This run uses the IHP SG13G2 PDK with a modified .lib file. The gates' delay, capacitance and power values were changed, so the results differ from those of the original IHP SG13G2. The other PDK files (.lef, .gds, wire RC) are unchanged.

[src/rtl/d_latch_sync_pkg.sv]
// -----------------------------------------------------------------------------
// d_latch_sync_pkg
//   Shared definitions for the d_latch_sync flop-based latch bank.
//   - DEF_WIDTH   : default data width of the latch bank.
//   - SYNC_STAGES : depth of the optional enable synchronizer.
//   - sel_q()     : per-bit output mux used for transparent mode.
//   Related configuration macro: D_LATCH_SYNC_SYNC_EN (see d_latch_sync.sv).
// -----------------------------------------------------------------------------
`timescale 1ns/100ps

package d_latch_sync_pkg;

  localparam int DEF_WIDTH   = 1;
  localparam int SYNC_STAGES = 2;

  // Per-bit latch output mux. The conditional operator is used on purpose:
  // an X on en merges both sources instead of silently picking one, so X is
  // only hidden when both sources agree.
  function automatic logic sel_q(input logic en, input logic d, input logic held);
    return en ? d : held;
  endfunction

endpackage : d_latch_sync_pkg

[src/rtl/en_sync2.sv]
// -----------------------------------------------------------------------------
// en_sync2
//   Two-flop synchronizer for a single-bit level signal. Both stages reset
//   asynchronously to 0, so the synchronized output reads 0 out of reset.
//   Only instantiated by d_latch_sync when D_LATCH_SYNC_SYNC_EN is defined.
// Ports:
//   clk    in   1  sampling clock, rising edge
//   rst_n  in   1  async active-low reset
//   d      in   1  asynchronous input level
//   q      out  1  synchronized level, SYNC_STAGES edges behind d
// -----------------------------------------------------------------------------
`timescale 1ns/100ps

module en_sync2
  import d_latch_sync_pkg::*;
(
  input  logic clk,
  input  logic rst_n,
  input  logic d,
  output logic q
);

  logic [SYNC_STAGES-1:0] sync_r;

  // Shift the input through the synchronizer chain.
  always_ff @(posedge clk or negedge rst_n) begin
    if (!rst_n) begin
      sync_r <= {SYNC_STAGES{1'b0}};
    end else begin
      sync_r <= {sync_r[SYNC_STAGES-2:0], d};
    end
  end

  assign q = sync_r[SYNC_STAGES-1];

endmodule : en_sync2

[src/rtl/d_latch_sync.sv]
// -----------------------------------------------------------------------------
// d_latch_sync
//   Latch-semantics data bank built from flops. While en=1 the output is
//   transparent (q follows d combinationally); while en=0 it holds the value
//   captured at the last rising clock edge that saw en=1. The storage is a
//   plain flop bank, so timing analysis sees ordinary registers.
//
// Parameters:
//   WIDTH      data width in bits (>=1)
//   RESET_VAL  value loaded into the hold register on reset
//
// Ports:
//   clk      in   1      sampling clock, rising edge
//   rst_n    in   1      async active-low reset
//   d        in   WIDTH  data input
//   en       in   1      latch enable: 1 = transparent, 0 = hold
//   q        out  WIDTH  latch output
//   qn       out  WIDTH  bitwise complement of q
//   held     out  WIDTH  registered hold value
//   capture  out  1      1-cycle pulse on the cycle after en falls 1->0
//   changed  out  1      1-cycle pulse when held takes a new value
//
// Configuration macro D_LATCH_SYNC_SYNC_EN:
//   defined   -> en goes through a 2-flop synchronizer; q = held (fully
//                registered, no combinational d->q path).
//   undefined -> en is used directly; combinational transparency.
// -----------------------------------------------------------------------------
`timescale 1ns/100ps

module d_latch_sync
  import d_latch_sync_pkg::*;
#(
  parameter int               WIDTH     = DEF_WIDTH,
  parameter logic [WIDTH-1:0] RESET_VAL = {WIDTH{1'b0}}
) (
  input  logic             clk,
  input  logic             rst_n,
  input  logic [WIDTH-1:0] d,
  input  logic             en,
  output logic [WIDTH-1:0] q,
  output logic [WIDTH-1:0] qn,
  output logic [WIDTH-1:0] held,
  output logic             capture,
  output logic             changed
);

  // Enable actually used by the hold logic (raw or synchronized).
  logic             en_use_s;

  logic [WIDTH-1:0] held_r;
  logic [WIDTH-1:0] held_next_s;
  logic             en_q_r;
  logic             capture_r;
  logic             changed_r;
  // Set at the first edge after reset release; keeps the initial reload of
  // held from being reported as a change.
  logic             run_r;
  logic [WIDTH-1:0] q_s;

`ifdef D_LATCH_SYNC_SYNC_EN
  en_sync2 u_en_sync (
    .clk   (clk),
    .rst_n (rst_n),
    .d     (en),
    .q     (en_use_s)
  );
`else
  assign en_use_s = en;
`endif

  // Next hold value: follow d while enabled, otherwise keep the current value.
  // The conditional operator keeps an X enable visible downstream.
  always_comb begin
    held_next_s = held_r;
    held_next_s = en_use_s ? d : held_r;
  end

  // Hold register, enable history, capture and change pulses.
  always_ff @(posedge clk or negedge rst_n) begin
    if (!rst_n) begin
      held_r    <= RESET_VAL;
      en_q_r    <= 1'b0;
      capture_r <= 1'b0;
      changed_r <= 1'b0;
      run_r     <= 1'b0;
    end else begin
      held_r    <= held_next_s;
      en_q_r    <= en_use_s;
      // en_q_r still holds the previous sample, so this fires on the first
      // edge that sees the enable low after it was high.
      capture_r <= en_q_r & ~en_use_s;
      changed_r <= run_r & (held_next_s != held_r);
      run_r     <= 1'b1;
    end
  end

  // Output mux. Reset forces the reset value onto q regardless of en/d.
  always_comb begin
    q_s = RESET_VAL;
    if (!rst_n) begin
      q_s = RESET_VAL;
    end else begin
`ifdef D_LATCH_SYNC_SYNC_EN
      q_s = held_r;
`else
      for (int i = 0; i < WIDTH; i++) begin
        q_s[i] = sel_q(en, d[i], held_r[i]);
      end
`endif
    end
  end

  assign q       = q_s;
  assign qn      = ~q_s;
  assign held    = held_r;
  assign capture = capture_r;
  assign changed = changed_r;

endmodule : d_latch_sync

[config.mk]
export PLATFORM = ihp-sg13g2
export DESIGN_NAME = d_latch_sync
export DESIGN_NICKNAME = d
export VERILOG_FILES = /design/src/rtl/d_latch_sync_pkg.sv /design/src/rtl/en_sync2.sv /design/src/rtl/d_latch_sync.sv
export SDC_FILE = /design/constraint.sdc
export NUM_CORES = 1
export LEC_CHECK = 0
export BUFFER_PORTS_ARGS = -buffer_cell sg13g2_buf_4
export CORE_AREA = 18 18 81 84
export CTS_BUF_LIST = sg13g2_buf_16
export CTS_CLUSTER_SIZE = 8
export DETAILED_ROUTE_END_ITERATION = 10
export DIE_AREA = 0 0 99 102
export LIB_FILES = /design/modified/sg13g2_stdcell_typ_1p20V_25C.lib
export SKIP_LAST_GASP = 1
export SLEW_MARGIN = 20
export SYNTH_ARGS = -nofsm -noshare
export SYNTH_HDL_FRONTEND = slang
export SYNTH_SLANG_ARGS = --single-unit
[constraint.sdc]
create_clock -name clk -period 1.6 [get_ports clk]
set_input_delay 0.16 -clock clk [delete_from_list [all_inputs] [get_ports clk]]
set_output_delay 0.16 -clock clk [all_outputs]
set_load 0.05 [all_outputs]
[ihp-sg13g2_excerpts/config.mk]
# Excerpt of ihp-sg13g2/config.mk
# The design's config.mk overrides what is set with ?=.
export DONT_USE_CELLS += \
sg13g2_lgcp_1 \
sg13g2_sighold \
sg13g2_slgcp_1 \
sg13g2_dfrbp_2
export MIN_ROUTING_LAYER    ?= Metal2
export MAX_ROUTING_LAYER    ?= Metal5
[ihp-sg13g2_excerpts/tech.lef]
# Excerpt of ihp-sg13g2/lef/sg13g2_tech.lef
LAYER Metal2
  TYPE ROUTING ;
  DIRECTION VERTICAL ;
  PITCH 0.48 ;
  WIDTH 0.20 ;
END Metal2
LAYER Metal3
  TYPE ROUTING ;
  DIRECTION HORIZONTAL ;
  PITCH 0.42 ;
  WIDTH 0.20 ;
END Metal3
LAYER Metal4
  TYPE ROUTING ;
  DIRECTION VERTICAL ;
  PITCH 0.48 ;
  WIDTH 0.20 ;
END Metal4
LAYER Metal5
  TYPE ROUTING ;
  DIRECTION HORIZONTAL ;
  PITCH 0.42 ;
  WIDTH 0.20 ;
END Metal5
# Excerpt of ihp-sg13g2/lef/sg13g2_stdcell.lef
SITE CoreSite
  CLASS CORE ;
  SIZE 0.48 BY 3.78 ;
END CoreSite
[ihp-sg13g2_excerpts/setRC.tcl]
# Excerpt of ihp-sg13g2/setRC.tcl
# Resistance in kohm and capacitance in pF, per um of wire. Final timing uses extracted values instead.
set_layer_rc -layer Metal2 -resistance 2.53519E-03 -capacitance 1.69121E-04
set_layer_rc -layer Metal3 -resistance 1.54329E-03 -capacitance 1.82832E-04
set_layer_rc -layer Metal4 -resistance 6.31424E-04 -capacitance 1.66454E-04
set_layer_rc -layer Metal5 -resistance 6.84051E-04 -capacitance 8.57431E-05
set_wire_rc -signal -resistance 2.07259E-03 -capacitance 1.73072E-04
set_wire_rc -clock -resistance 2.48603E-03 -capacitance 1.44812E-04
[ihp-sg13g2_excerpts/modified/cells.lib]
/* modified .lib (not the original values) */
/* Excerpt of the modified library that the flow read. It holds, for a selection of cell families,
   the type with the most total area after synthesis of the first run. It also covers part of the
   worst setup path after synthesis of the first run. Some of that path's arcs have their delay
   table, with only the index points near the path's slews and loads. Further tables are examples,
   with their first few index points only. Everything else is left out. */
/* /design/modified/sg13g2_stdcell_typ_1p20V_25C.lib (modified) */
library (sg13g2_stdcell_typ_1p20V_25C) {
  delay_model : table_lookup;
  capacitive_load_unit (1,pf);
  leakage_power_unit : "1pW";
  time_unit : "1ns";
  voltage_unit : "1V";
  nom_voltage : 1.2;
  power_lut_template (POWER_7x7ds1) {
    variable_1 : input_transition_time;
    variable_2 : total_output_net_capacitance;
  }
  lu_table_template (TIMING_DELAY_7x7ds1) {
    variable_1 : input_net_transition;
    variable_2 : total_output_net_capacitance;
  }
  power_lut_template (passive_POWER_7x1ds1) {
    variable_1 : input_transition_time;
  }
  cell (sg13g2_and3_1) {
    area : 12.7008;
    cell_leakage_power : 92.3971;
    pin (X) {
      direction : "output";
      function : "(A*B*C)";
      timing () {
        related_pin : "A";
        timing_sense : positive_unate;
        timing_type : combinational;
        cell_rise (TIMING_DELAY_7x7ds1) {
          index_1 ("0.0186, 0.0966, 0.174");
          index_2 ("0.001, 0.0234");
          values ( \
            "0.0773143, 0.142337", \
            "0.104662, 0.170123", \
            "0.12457, 0.191352" \
          );
        }
      }
    }
    pin (A) {
      direction : "input";
      capacitance : 0.00261179;
    }
    pin (B) {
      direction : "input";
      capacitance : 0.00258984;
    }
    pin (C) {
      direction : "input";
      capacitance : 0.00259815;
    }
  }
  cell (sg13g2_dfrbpq_1) {
    area : 48.9888;
    cell_leakage_power : 342.046;
    pin (Q) {
      direction : "output";
      function : "IQ";
      timing () {
        related_pin : "CLK";
        timing_sense : non_unate;
        timing_type : rising_edge;
        cell_rise (TIMING_DELAY_7x7ds1) {
          index_1 ("0.0186, 0.0966");
          index_2 ("0.039, 0.0648");
          values ( \
            "0.349631, 0.444499", \
            "0.400137, 0.494533" \
          );
        }
      }
    }
    pin (CLK) {
      direction : "input";
      capacitance : 0.00368367;
      internal_power () {
        rise_power (passive_POWER_7x1ds1) {
          index_1 ("0.0186, 0.0966, 0.174");
          values ( \
            "0.00718042, 0.00692933, 0.00694648" \
          );
        }
      }
    }
    pin (D) {
      direction : "input";
      capacitance : 0.00188809;
    }
    pin (RESET_B) {
      direction : "input";
      capacitance : 0.00676526;
    }
    ff (IQ,IQN) {
      clear : "RESET_B'";
      clocked_on : "CLK";
      next_state : "D";
    }
  }
  cell (sg13g2_mux2_2) {
    area : 19.9584;
    cell_leakage_power : 306.199;
    pin (X) {
      direction : "output";
      function : "(!S*A0)+(S*A1)";
      timing () {
        related_pin : "A0";
        timing_sense : positive_unate;
        timing_type : combinational;
        cell_rise (TIMING_DELAY_7x7ds1) {
          index_1 ("0.174, 0.3294");
          index_2 ("0.001, 0.0468");
          values ( \
            "0.120948, 0.183223", \
            "0.152091, 0.217353" \
          );
        }
      }
      internal_power () {
        related_pin : "S";
        rise_power (POWER_7x7ds1) {
          index_1 ("0.0186, 0.0966, 0.174");
          index_2 ("0.001, 0.0468, 0.078");
          values ( \
            "0.00988095, 0.0104745, 0.0105405", \
            "0.00985585, 0.0104075, 0.010459", \
            "0.00990105, 0.0102842, 0.0103681" \
          );
        }
      }
    }
    pin (A0) {
      direction : "input";
      capacitance : 0.00365915;
    }
    pin (A1) {
      direction : "input";
      capacitance : 0.00379536;
    }
    pin (S) {
      direction : "input";
      capacitance : 0.00665568;
    }
  }
  cell (sg13g2_nand2_1) {
    area : 7.2576;
    cell_leakage_power : 77.1833;
    pin (Y) {
      direction : "output";
      function : "!(A*B)";
      timing () {
        related_pin : "B";
        timing_sense : negative_unate;
        timing_type : combinational;
        cell_fall (TIMING_DELAY_7x7ds1) {
          index_1 ("0.0186, 0.0966");
          index_2 ("0.039, 0.0648, 0.108");
          values ( \
            "0.18994, 0.294147, 0.468712", \
            "0.227233, 0.331697, 0.506286" \
          );
        }
      }
    }
    pin (A) {
      direction : "input";
      capacitance : 0.00375171;
    }
    pin (B) {
      direction : "input";
      capacitance : 0.00387156;
    }
  }
  cell (sg13g2_nor2b_1) {
    area : 9.072;
    cell_leakage_power : 136.771;
    pin (Y) {
      direction : "output";
      function : "!(A+!B_N)";
      timing () {
        related_pin : "A";
        timing_sense : negative_unate;
        timing_type : combinational;
        cell_rise (TIMING_DELAY_7x7ds1) {
          index_1 ("0.0186, 0.0966, 0.174");
          index_2 ("0.001, 0.0234, 0.039");
          values ( \
            "0.0427396, 0.203386, 0.31249", \
            "0.0704875, 0.246066, 0.355308", \
            "0.0854457, 0.28653, 0.397496" \
          );
        }
      }
    }
    pin (A) {
      direction : "input";
      capacitance : 0.00371282;
    }
    pin (B_N) {
      direction : "input";
      capacitance : 0.00287773;
    }
  }
  cell (sg13g2_tiehi) {
    area : 7.2576;
    cell_leakage_power : 34.8397;
    pin (L_HI) {
      direction : "output";
      function : "1";
    }
  }
  cell (sg13g2_xor2_1) {
    area : 14.5152;
    cell_leakage_power : 151.55;
    pin (X) {
      direction : "output";
      function : "(A^B)";
      timing () {
        related_pin : "A";
        timing_sense : non_unate;
        timing_type : combinational;
        cell_rise (TIMING_DELAY_7x7ds1) {
          index_1 ("0.0186, 0.0966, 0.174");
          index_2 ("0.001, 0.0234");
          values ( \
            "0.0557899, 0.181134", \
            "0.0829726, 0.212579", \
            "0.0996075, 0.239048" \
          );
        }
      }
      internal_power () {
        related_pin : "B";
        rise_power (POWER_7x7ds1) {
          index_1 ("0.0186, 0.0966, 0.174");
          index_2 ("0.001, 0.0234");
          values ( \
            "0.00437871, 0.00412071", \
            "0.0039493, 0.00391509", \
            "0.00385339, 0.00386644" \
          );
        }
      }
    }
    pin (A) {
      direction : "input";
      capacitance : 0.00580272;
    }
    pin (B) {
      direction : "input";
      capacitance : 0.00518697;
    }
  }
}
The following results are with the modified .lib, not the original.
Use of the excerpt's cells after synthesis of the first run

Cells by type:

| cell type                    | number | area of all instances (µm²) |
|---|---|---|
| dfrbpq_1                     | 5      | 244.9 |
| mux2_2                       | 1      | 20.0 |
| xor2_1                       | 1      | 14.5 |
| and3_1                       | 1      | 12.7 |
| nor2b_1                      | 1      | 9.1 |
| nand2_1                      | 1      | 7.3 |
| tiehi                        | 1      | 7.3 |
| types not in the excerpt (1) | 1      | 9.1 |
| all cells                    | 12     | 324.8 |

Slew, load and delay along the worst setup path after synthesis of the first run

Ideal clock, no wire load.

Path kind: reg-to-output
Clock arrival at the launching flip-flop: 0.0000 ns

Arc by arc:

| cell type | timing arc | transitions  | input transition (ns) | fanout | output load (pF) | arc delay (ns) |
|---|---|---|---|---|---|---|
| dfrbpq_1  | CLK to Q   | rise to rise | 0.0000                | 3      | 0.0596           | 0.4134 |
| mux2_2    | A0 to X    | rise to rise | 0.3275                | 3      | 0.0086           | 0.1625 |
| nand2_1   | B to Y     | rise to fall | 0.0364                | 1      | 0.0500           | 0.2429 |

Arrival time: 0.8188 ns
Required time: 1.4400 ns
Setup slack: 0.6212 ns

The following results are with the modified .lib, not the original.
==> key figures, run 1 <==
Run status
  – Result of the run: finished, final reports clean

Setup path
  – Cells along the critical path: mux2_2, and2_1, buf_4
  – Timing endpoint of the critical path: q
  – Library cell contributing the largest single delay on the critical path: dfrbpq_1
  – Endpoint class of the critical path: primary output
  – Critical path start-end classification: flop to primary output
  – Highest cell delay on the worst timing path: about 0.27 ns
  – Worst R2R Start: held
  – WP buf/inv: 1
  – Startpoint class of the critical path: flop
  – Critical path origin: held
  – Cell depth of the worst setup path: 3
  – Highest net fanout along the worst path: 3
  – Data arrival at the endpoint of the critical path: 0.73 ns
  – RR Endpoint: changed
  – Category of cells accounting for the largest share of critical-path delay: flip-flops
  – Endpoint required time on the critical path: 1.44 ns
  – Register-to-Register Path Depth: 2
  – Register-to-register setup slack: around 0.96 ns

Layout
  – Growth of design area from synthesis to finish: 79.3%
  – Layout net count: 29
  – Number of inserted diodes: 0
  – Fraction of final layout cells sized beyond drive strength 1: approximately half
  – Fin area: between 500 and 600 um^2

Clock tree
  – Clock transition time at the flip-flop clock pins of the worst setup and hold paths: approximately 0.020 ns
  – Cell at the root of the clock tree: buf_16
  – TritonCTS clock tree: done
  – Post-CTS resize count: 0
  – Setup Buffers After CTS: 0
  – H-tree depth: 1
  – Maximum root-to-sink buffer count: 2
  – Clock net sink count: 5
  – Number of buffers created by CTS: 3
  – Insertion delay of the later-clocked pin in the worst-skew pair: 0.13 ns
  – Cts-stage hold buffer count: 0

Timing
  – Transition at the pin with the smallest max-transition slack: ~0.10 ns
  – Aggregate negative setup slack: 0 ns
  – Fin. Hold Viols: 0
  – Number of max-fanout violations in the final report: 0
  – RSZ-0062 raised after global routing: false
  – Setup Viol. Count Final: 0
  – Number of pins with negative max-slew slack in the final report: 0
  – Crit path time final: just under 0.9 ns
  – Crit share post-route: between 50% and 60%
  – Setup Skew: ~0.000083 ns
  – Highest clock rate: approximately 1100 MHz
  – Worst max-slew margin expressed relative to the limit: between 90% and 100%

Floorplanning
  – Placement row count: 17
  – Tap cells: 0
  – I/O pin cnt: 9
  – DIE AREA: 0.0101 mm^2
  – Die Wd: between 90 and 100 um
  – Vertical extent of the die: 102 um
  – Core footprint: 0.00401 mm^2
  – Initial standard-cell utilization of the core: under 10%

Yosys
  – Most used flip-flop cell after synthesis: dfrbpq_1
  – Largest cells by area after synthesis: dfrbpq_1 (75%), mux2_2 (6.1%), xor2_1 (4.5%)
  – Post-Synthesis Cells: 12
  – Unique cell type count in the Yosys netlist: 8
  – Synthesis-stage register bit count: 5
  – Net Count, Synth: 16
  – Share of the yosys chip area belonging to registers: between 70 and 80%
  – Most repeated cell in the gate-level netlist after synthesis: dfrbpq_1
  – Post-synthesis instance area: 325 um^2
  – Post-synth top area cell: dfrbpq_1
  – Mapped Avg Cell Area: around 27 um^2
  – Share of Yosys cell area claimed by the top area cell type: between 70% and 80%
  – Number of warnings printed during yosys synthesis: 1

GRT
  – Via count of the first global-routing pass: between 100 and 150
  – Total Routing Usage GR: 0.980%
  – Grt total ovfl: 0
  – Largest net degree at the start of global routing: 8
  – First-pass GRT wire length: roughly 930 um
  – Initial antenna violation count: 0

Pwr
  – Internal power of the cells: 0.353 mW
  – Clk network pwr share: 65.2%
  – PwrDens: roughly 760 mW/mm^2
  – Comb pwr share: under 10%
  – Static Leak: 136 nW
  – Sequential group share of total power: roughly a quarter
  – IR Drop Worst-Case VDD: ~1200 uV
  – Power spent charging and discharging nets: 0.0889 mW
  – Fraction of power spent switching nets: 20.1%

Routing
  – Via count: 110
  – Post-Route WL: between 500 and 600 um
  – Mean number of vias per cell: approximately 4.6
  – Average routed wire per standard cell: 23.7 um
  – 1st-iter DRT viols: 14
  – Number of iterations in the first detailed-routing pass: 2
  – Post-detailed-route count of antenna-violating nets: 0
  – # DRC: 0

Placement
  – Final weighted congestion in routability-driven placement: approximately 0.45
  – Total placed instance area: 441 um^2
  – Count of port buffers added during placement: 8

Flow run
  – Max cap viols: 0

Worst hold path
  – Hold Path Class: primary input to flop
  – Instance count along the most critical hold path: 1
==> cells in the final DEF (no fill, tap or decap) <==
master and n:
buf_16 3, dfrbpq_1 5, and3_1 1, nor2b_1 1, buf_4 8, tiehi 1, xor2_1 1, inv_1 1
nand2_1 1, and2_1 1, mux2_2 1
==> per-layer routing <==
layer	global-route usage (%)	wire length (um)
Metal5	0	0
Metal3	2.16	367
Metal4	0	0
Metal2	1.69	201
==> registers in the layout, indices dropped and copies added (netlist names) <==
register / flops
capture: 1
changed: 1
en_q_r: 1
held: 1
run_r: 1
==> worst reg2reg max path, stage delays in order, from the launching register on <==
cell      delay (ns)
dfrbpq_1        0.27
xor2_1          0.12
and3_1          0.10
==> stage by stage <==
step	utilization [%]	cells	power (mW)	hold slack, ns	worst slack [ns]
global route	14.5	24	0.455	0.153	0.655
global placement	11.0	20	0.155	0.290	0.863
finish	14.5	24	0.442	0.156	0.714
CTS	14.5	24	0.444	0.153	0.700
floorplan	-	12	0.137	0.203	0.621
detailed placement	11.0	20	0.155	0.291	0.850
==> how the worst min path moves through the flow <==
stage	startpoint	end	slack [ns]
2_1_floorplan	en	en_q_r	0.20
3_3_place_gp	en	en_q_r	0.29
3_5_place_dp	en	en_q_r	0.29
4_1_cts	en	en_q_r	0.15
5_1_grt	en	en_q_r	0.15
6_report	en	en_q_r	0.16
==> cell families (layout without fill, tap and decap cells) <==
logic type / Yosys count / in the layout / share of synthesized area [%]
XOR/XNOR: 1 / 1 / 4.47
buffers and inverters: 0 / 12 / 0
flip-flops: 5 / 5 / 75.4
multiplexers: 1 / 1 / 6.15
other: 1 / 1 / 2.23
AND/OR/NAND/NOR: 4 / 4 / 11.7
==> power groups by stage <==
| stage | sequential (mW) | combinational (mW) | clock [mW] |
|---|---|---|---|
| after global placement | 0.117 | 0.0378 | 0 |
| after detailed placement | 0.117 | 0.0381 | 0 |
| after floorplan | 0.125 | 0.0120 | 0 |
| after global routing | 0.117 | 0.0402 | 0.298 |
| final | 0.116 | 0.0372 | 0.288 |
| after CTS | 0.116 | 0.0382 | 0.290 |
==> cell type report <==
class	instances	area (um^2)
clock inverter	1	5.44
fill	296	3430
sequential	5	245
multi-input combinational	6	72.6
timing repair buffer	8	116
clock buffer	3	136
tie	1	7.26
No activity file was read; power rests on OpenSTA's default activity.
==> run 2: changes to the inputs <==
--- a/config.mk
+++ b/config.mk
@@ -5,6 +5,7 @@
 export SDC_FILE = /design/constraint.sdc
 export NUM_CORES = 1
 export LEC_CHECK = 0
+export ABC_AREA = 1
 export BUFFER_PORTS_ARGS = -buffer_cell sg13g2_buf_4
 export CORE_AREA = 18 18 81 84
 export CTS_BUF_LIST = sg13g2_buf_16
==> constraint.sdc (replaced) <==
create_clock -name clk -period 0.8 [get_ports clk]
set_input_delay 0.08 -clock clk [delete_from_list [all_inputs] [get_ports clk]]
set_output_delay 0.08 -clock clk [all_outputs]
set_load 0.05 [all_outputs]
The following results are with the modified .lib, not the original.
==> run 2 against run 1 <==
The flow now finishes with violations (setup timing). Non-clock buffer count increased by 1. Power grew 100%. Setup slack got worse by 0.72 ns. Die area is the same. Largest power group unchanged. Design area grew 9.0%. Synthesized cell count is 42% higher. Via count increased by 25%. Global-route usage grew 0.13 points. Combinational power grew 140%. Sequential share of layout area fell by 3.2 points.
==> key figures, run 2 <==
Run status
  – Result of the run: finished with violations
  – Violated checks: setup timing

Clock tree
  – Clock net sink count: 5 (unchanged)
  – Cell at the root of the clock tree: buf_16
  – Maximum root-to-sink buffer count: 2 (unchanged)
  – Clock transition time at the flip-flop clock pins of the worst setup and hold paths: 0.02 ns (about the same)
  – Insertion delay of the later-clocked pin in the worst-skew pair: 0.13 ns (about the same)
  – H-tree depth: 1 (unchanged)
  – TritonCTS clock tree: done
  – Number of buffers created by CTS: 3 (unchanged)

Routing
  – Number of iterations in the first detailed-routing pass: 2 (unchanged)
  – 1st-iter DRT viols: 19 (+5)
  – # DRC: 0 (unchanged)
  – Average routed wire per standard cell: 22.3 um (-5.6%)
  – Post-detailed-route count of antenna-violating nets: 0 (unchanged)
  – Via count: 138 (+25%)
  – Mean number of vias per cell: 4.60 (+0.36%)
  – Post-Route WL: 670 um (+18%)

Placement
  – Pre-CTS setup slack: 0.0738 ns (-0.776 ns)
  – Final weighted congestion in routability-driven placement: 0.475 (+5.4%)
  – Number of placed instances with taps included: 25 (+25%)
  – Count of port buffers added during placement: 8 (unchanged)

Timing
  – Setup Viol. Count Final: 1 (+1)
  – Crit path time final: between 0.8 and 0.9 ns
  – Fin. Hold Viols: 0 (unchanged)
  – Number of pins with negative max-slew slack in the final report: 0 (unchanged)
  – Setup Skew: 0.000403 ns (+0.000319 ns)
  – Worst Slack Setup Final: -0.00153 ns (-0.715 ns)
  – Transition at the pin with the smallest max-transition slack: 0.0783 ns (-0.0253 ns)
  – Worst hold slack: 0.0932 ns (-0.0624 ns)
  – Number of max-fanout violations in the final report: 0 (unchanged)
  – RSZ-0062 raised after global routing: true
  – Worst max-slew margin expressed relative to the limit: 96.9% (+1.0 points)
  – Highest clock rate: approximately 1200 MHz
  – Crit share post-route: 100%

Layout
  – Highest-count cells in the layout ignoring fill and taps: buf_4 (7), dfrbpq_1 (4), buf_16 (3)
  – Fraction of final layout cells sized beyond drive strength 1: 56.7% (+6.7 points)
  – Layout net count: 35 (+21%)
  – Fin cells: 30 (+25%)
  – Number of inserted diodes: 0 (unchanged)
  – Growth of design area from synthesis to finish: 78.6%
  – Most common cell after layout, fill and taps aside: buf_4

Yosys
  – Top post-synthesis cells by count: dfrbpq_1 (5), inv_2 (2)
  – Most used flip-flop cell after synthesis: dfrbpq_1
  – Share of the yosys chip area belonging to registers: 68.9% (-6.5 points)
  – Post-synthesis instance area: 356 um^2 (+9.5%)
  – Unique cell type count in the Yosys netlist: 12 (+4)
  – Largest cells by area after synthesis: dfrbpq_1 (69%), a21oi_2 (4.1%), inv_2 (4.1%)
  – Mapped Avg Cell Area: 20.9 um^2 (-23%)
  – Most repeated cell in the gate-level netlist after synthesis: dfrbpq_1
  – Post-Synthesis Cells: 17 (+5)
  – Synthesis-stage register bit count: 5 (unchanged)
  – Net Count, Synth: 21 (+5)
  – Share of Yosys cell area claimed by the top area cell type: 68.9% (-6.5 points)
  – Number of warnings printed during yosys synthesis: 1 (unchanged)
  – Post-synth top area cell: dfrbpq_1

Floorplanning
  – I/O pin cnt: 9 (unchanged)
  – Vertical extent of the die: 102 um (unchanged)
  – Initial standard-cell utilization of the core: 8.87% (+0.77 points)
  – DIE AREA: 0.0101 mm^2 (unchanged)
  – Placement row count: 17 (unchanged)
  – Tap cells: 0 (unchanged)
  – Die Wd: 99 um (unchanged)
  – Core footprint: 0.00401 mm^2 (unchanged)

Setup path
  – Endpoint required time on the critical path: 0.72 ns (-0.72 ns)
  – Critical path start-end classification: flop to primary output
  – Startpoint class of the critical path: flop
  – Register-to-register setup slack: 0.15 ns (-0.81 ns)
  – Data arrival at the endpoint of the critical path: 0.72 ns (about the same)
  – Endpoint class of the critical path: primary output
  – Highest net fanout along the worst path: 2 (-1)

Pwr
  – Internal power of the cells: 0.710 mW (+100%)
  – Fraction of power spent switching nets: 21.1% (+0.98 points)
  – IR Drop Worst-Case VDD: 5600 uV (+370%)
  – Sequential group share of total power: 25.9% (-0.5 points)
  – PwrDens: 1420 mW/mm^2 (+87%)
  – Clk network pwr share: 64.1% (-1.1 points)
  – Comb pwr share: 10.0% (+1.6 points)
  – Power spent charging and discharging nets: 0.190 mW (+110%)
  – Static Leak: 134 nW (-0.95%)

GRT
  – Total Routing Usage GR: 1.11% (+0.13 points)
  – Initial antenna violation count: 0 (unchanged)
  – Grt total ovfl: 0 (unchanged)
  – Largest net degree at the start of global routing: 7 (-1)
  – First-pass GRT wire length: 1140 um (+23%)
  – Via count of the first global-routing pass: 172 (+29%)

Worst hold path
  – Hold Path Class: primary input to flop

Flow run
  – Max cap viols: 0 (unchanged)
==> run 2: logic make-up after synthesis <==
group	count (synthesis)	synth area share, %
flip-flops	5	68.9
buffers and inverters	3	5.61
AND/OR/NAND/NOR	5	13.3
other	1	2.04
AO/OA/AOI/OAI	3	10.2
==> run 2: repair_timing <==
action                                  CTS  global route
pin swaps                                 1             0
setup buffers                             1             0
hold buffers                              0             0
gates resized for setup                   1             0
gates cloned                              0             0
endpoints found under the setup margin    2             2
==> run 2: per-layer routing <==
| metal | track usage, % | up-vias | wire length [um] |
|---|---|---|---|
| Metal4 | 0 | 0 | 0 |
| Metal5 | 0 | - | 0 |
| Metal3 | 2.27 | 0 | 388 |
| Metal2 | 2.12 | 59 | 282 |
| Metal1 | - | 79 | - |
==> run 2: cell type report <==
cell class | instances | area (um^2)
fill | 296 | 3370
sequential | 5 | 247
clock buffer | 3 | 136
timing repair buffer | 9 | 132
multi-input combinational | 8 | 83.5
inverter | 3 | 23.6
tie | 1 | 7.26
clock inverter | 1 | 5.44
==> run 2: critical path, stage by stage, from the launching register on <==
cell and delay, ns:
dfrbpq_2 0.25, nor2_2 0.05, a21oi_2 0.06, nand2_2 0.09, buf_4 0.14
==> run 2: worst paths after layout <==
check	to	startpoint	cells past startpoint
setup / recovery	qn	held	4
hold / removal	en_q_r	en	1
setup reg to reg	changed	held	3
hold reg to reg	capture	en_q_r	1
max in group asynchronous	changed	rst_n	1
min in group asynchronous	held	rst_n	1
==> run 2: per-stage QoR <==
step / total power [mW] / utilization (%) / cell area [um^2] / TNS, ns
CTS: 0.906 / 15.8 / 635 / -0.0116
detailed placement: 0.320 / 11.9 / 477 / 0
finish: 0.900 / 15.8 / 635 / -0.00153
floorplan: 0.282 / - / 361 / -0.0655
global route: 0.932 / 15.8 / 635 / -0.0855
global placement: 0.317 / 11.9 / 477 / 0
==> run 2: power by group through the flow <==
| stage | clock, mW | sequential, mW | combinational (mW) |
|---|---|---|---|
| final | 0.577 | 0.233 | 0.0901 |
| after global routing | 0.601 | 0.234 | 0.0970 |
| after CTS | 0.582 | 0.233 | 0.0912 |
| after detailed placement | 0 | 0.236 | 0.0840 |
| after global placement | 0 | 0.235 | 0.0820 |
| after floorplan | 0 | 0.253 | 0.0297 |
==> run 3: changes to the inputs <==
==> constraint.sdc (replaced) <==
create_clock -name clk -period 1 [get_ports clk]
set_input_delay 0.1 -clock clk [delete_from_list [all_inputs] [get_ports clk]]
set_output_delay 0.1 -clock clk [all_outputs]
set_load 0.05 [all_outputs]
The following results are with the modified .lib, not the original.
==> run 3 against run 2 <==
The run now ends clean. Global-route usage hardly changed. Clock power shrank 20%. Die area did not move. Count of clock-buffer cells in the layout is the same. Flip-flop and latch count unchanged. Sequential power is 19% lower. First-iteration DRC count fell by 74%. Combinational power shrank 28%.
==> key figures, run 3 (synthesized netlist as in run 2, its figures left out) <==
Setup path
  – Worst R2R Start: held
  – Data arrival at the endpoint of the critical path: 0.76 ns (+0.04 ns)
  – Critical path start-end classification: flop to primary output
  – Library cell contributing the largest single delay on the critical path: dfrbpq_2
  – Endpoint required time on the critical path: 0.90 ns (+0.18 ns)
  – Cells along the critical path: nor2_2, a21oi_2, nand2_2, inv_2, buf_4
  – Startpoint class of the critical path: flop
  – Endpoint class of the critical path: primary output
  – Highest net fanout along the worst path: 4 (+2)
  – Critical path origin: held
  – Highest cell delay on the worst timing path: 0.27 ns (+0.02 ns)

Timing
  – Setup Viol. Count Final: 0 (-1)
  – Worst hold slack: 0.110 ns (+0.0168 ns)
  – Number of max-fanout violations in the final report: 0 (unchanged)
  – Crit path time final: 0.864 ns
  – Aggregate negative setup slack: 0 ns (+0.00153 ns)
  – Number of pins with negative max-slew slack in the final report: 0 (unchanged)
  – Fin. Hold Viols: 0 (unchanged)
  – RSZ-0062 raised after global routing: false
  – Setup Skew: 0.000387 ns (-0.0000161 ns)
  – Worst max-slew margin expressed relative to the limit: 96.7% (-0.13 points)
  – Highest clock rate: around 1200 MHz
  – Crit share post-route: around 86%
  – Transition at the pin with the smallest max-transition slack: 0.0816 ns (+0.00332 ns)

Layout
  – Highest-count cells in the layout ignoring fill and taps: buf_4 (8), dfrbpq_1 (4), buf_16 (3)
  – Fraction of final layout cells sized beyond drive strength 1: 58.6% (+2.0 points)
  – Growth of design area from synthesis to finish: 73.0%
  – Number of fill cells in the layout: 295 (-0.34%)
  – Layout net count: 34 (-2.9%)
  – Number of inserted diodes: 0 (unchanged)
  – Most common cell after layout, fill and taps aside: buf_4

Floorplanning
  – Tap cells: 0 (unchanged)
  – Placement row count: 17 (unchanged)
  – Initial standard-cell utilization of the core: 8.87% (unchanged)
  – Core footprint: 0.00401 mm^2 (unchanged)
  – I/O pin cnt: 9 (unchanged)
  – DIE AREA: 0.0101 mm^2 (unchanged)
  – Vertical extent of the die: 102 um (unchanged)
  – Die Wd: 99 um (unchanged)

Worst hold path
  – Hold Path Class: primary input to flop
  – Source of the worst hold timing path: en

Clock tree
  – Clock transition time at the flip-flop clock pins of the worst setup and hold paths: 0.02 ns (about the same)
  – TritonCTS clock tree: done
  – Setup Buffers After CTS: 0 (-1)
  – Number of buffers created by CTS: 3 (unchanged)
  – Maximum root-to-sink buffer count: 2 (unchanged)
  – Post-CTS resize count: 0 (-1)
  – H-tree depth: 1 (unchanged)
  – Insertion delay of the later-clocked pin in the worst-skew pair: 0.13 ns (about the same)
  – Cell at the root of the clock tree: buf_16
  – Cts-stage hold buffer count: 0 (unchanged)
  – Clock net sink count: 5 (unchanged)

GRT
  – Grt total ovfl: 0 (unchanged)
  – Via count of the first global-routing pass: 151 (-12%)
  – Total Routing Usage GR: 1.07% (-0.031 points)
  – Largest net degree at the start of global routing: 7 (unchanged)
  – First-pass GRT wire length: 1050 um (-8.1%)
  – Initial antenna violation count: 0 (unchanged)

Routing
  – # DRC: 0 (unchanged)
  – Post-detailed-route count of antenna-violating nets: 0 (unchanged)
  – Post-Route WL: 648 um (-3.3%)
  – Average routed wire per standard cell: 22.3 um (about the same)
  – Via count: 131 (-5.1%)
  – 1st-iter DRT viols: 5 (-14)
  – WL Metal2: 257 um (-8.9%)
  – Mean number of vias per cell: 4.52 (-1.8%)
  – DR WL Metal3: 391 um (+0.77%)
  – Number of iterations in the first detailed-routing pass: 2 (unchanged)
  – Routed length on Metal4: 0 um (unchanged)

Run status
  – Result of the run: finished, final reports clean

Placement
  – Count of port buffers added during placement: 8 (unchanged)
  – Final weighted congestion in routability-driven placement: 0.458 (-3.6%)

Pwr
  – IR Drop Worst-Case VDD: 2710 uV (-52%)
  – PwrDens: 1160 mW/mm^2 (-18%)
  – Static Leak: 135 nW (about the same)

Flow run
  – Max cap viols: 0 (unchanged)
run 3: final timing paths:
| kind | endpoint | slack [ns] | cells after the start |
|---|---|---|---|
| worst max-delay path | q | 0.14 | 5 |
| worst min-delay path | en_q_r | 0.11 | 1 |
| worst max register to register | held | 0.43 | 2 |
| worst min register to register | capture | 0.34 | 1 |
| max in group asynchronous | changed | 0.74 | 1 |
| min in group asynchronous | held | 0.23 | 1 |
run 3: stage by stage:
step                      setup WS, ns  instances  power (mW)  area, um^2  utilization (%)
final                            0.136         29       0.716         615             15.3
after global routing            0.0841         29       0.739         615             15.3
after global placement           0.278         25       0.253         474             11.8
after floorplan                 0.0584         17       0.225         357                -
after CTS                        0.118         29       0.721         615             15.3
after detailed placement         0.266         25       0.254         474             11.8
run 3: cell type report:
cell class / instances / area [um^2] / area share, %
clock buffers: 3 / 136 / 22.1
multi-input cells: 8 / 83.5 / 13.6
clock inverters: 1 / 5.44 / 0.885
flip-flops and latches: 5 / 247 / 40.1
inverters: 3 / 20.0 / 3.24
tie cells: 1 / 7.26 / 1.18
repair buffers: 8 / 116 / 18.9
run 3: power by group:
group	internal, mW	switching [mW]
logic	0.0221	0.0429
clock network	0.360	0.103
registers	0.183	0.00488
total	0.565	0.151
run 3: critical path: cells and delay by family, from the launching register on:
family                 cells  cell delay, ns
AO/OA/AOI/OAI              1            0.07
AND/OR/NAND/NOR            2            0.14
buffers and inverters      2            0.16
flip-flops                 1            0.27
run 3: per-layer routing:
| layer | global-route usage (%) | vias up | share of wire (%) |
|---|---|---|---|
| Metal3 | 2.23 | 0 | 60 |
| Metal5 | 0 | - | 0 |
| Metal2 | 2.02 | 54 | 40 |
| Metal4 | 0 | 0 | 0 |
| Metal1 | - | 77 | - |
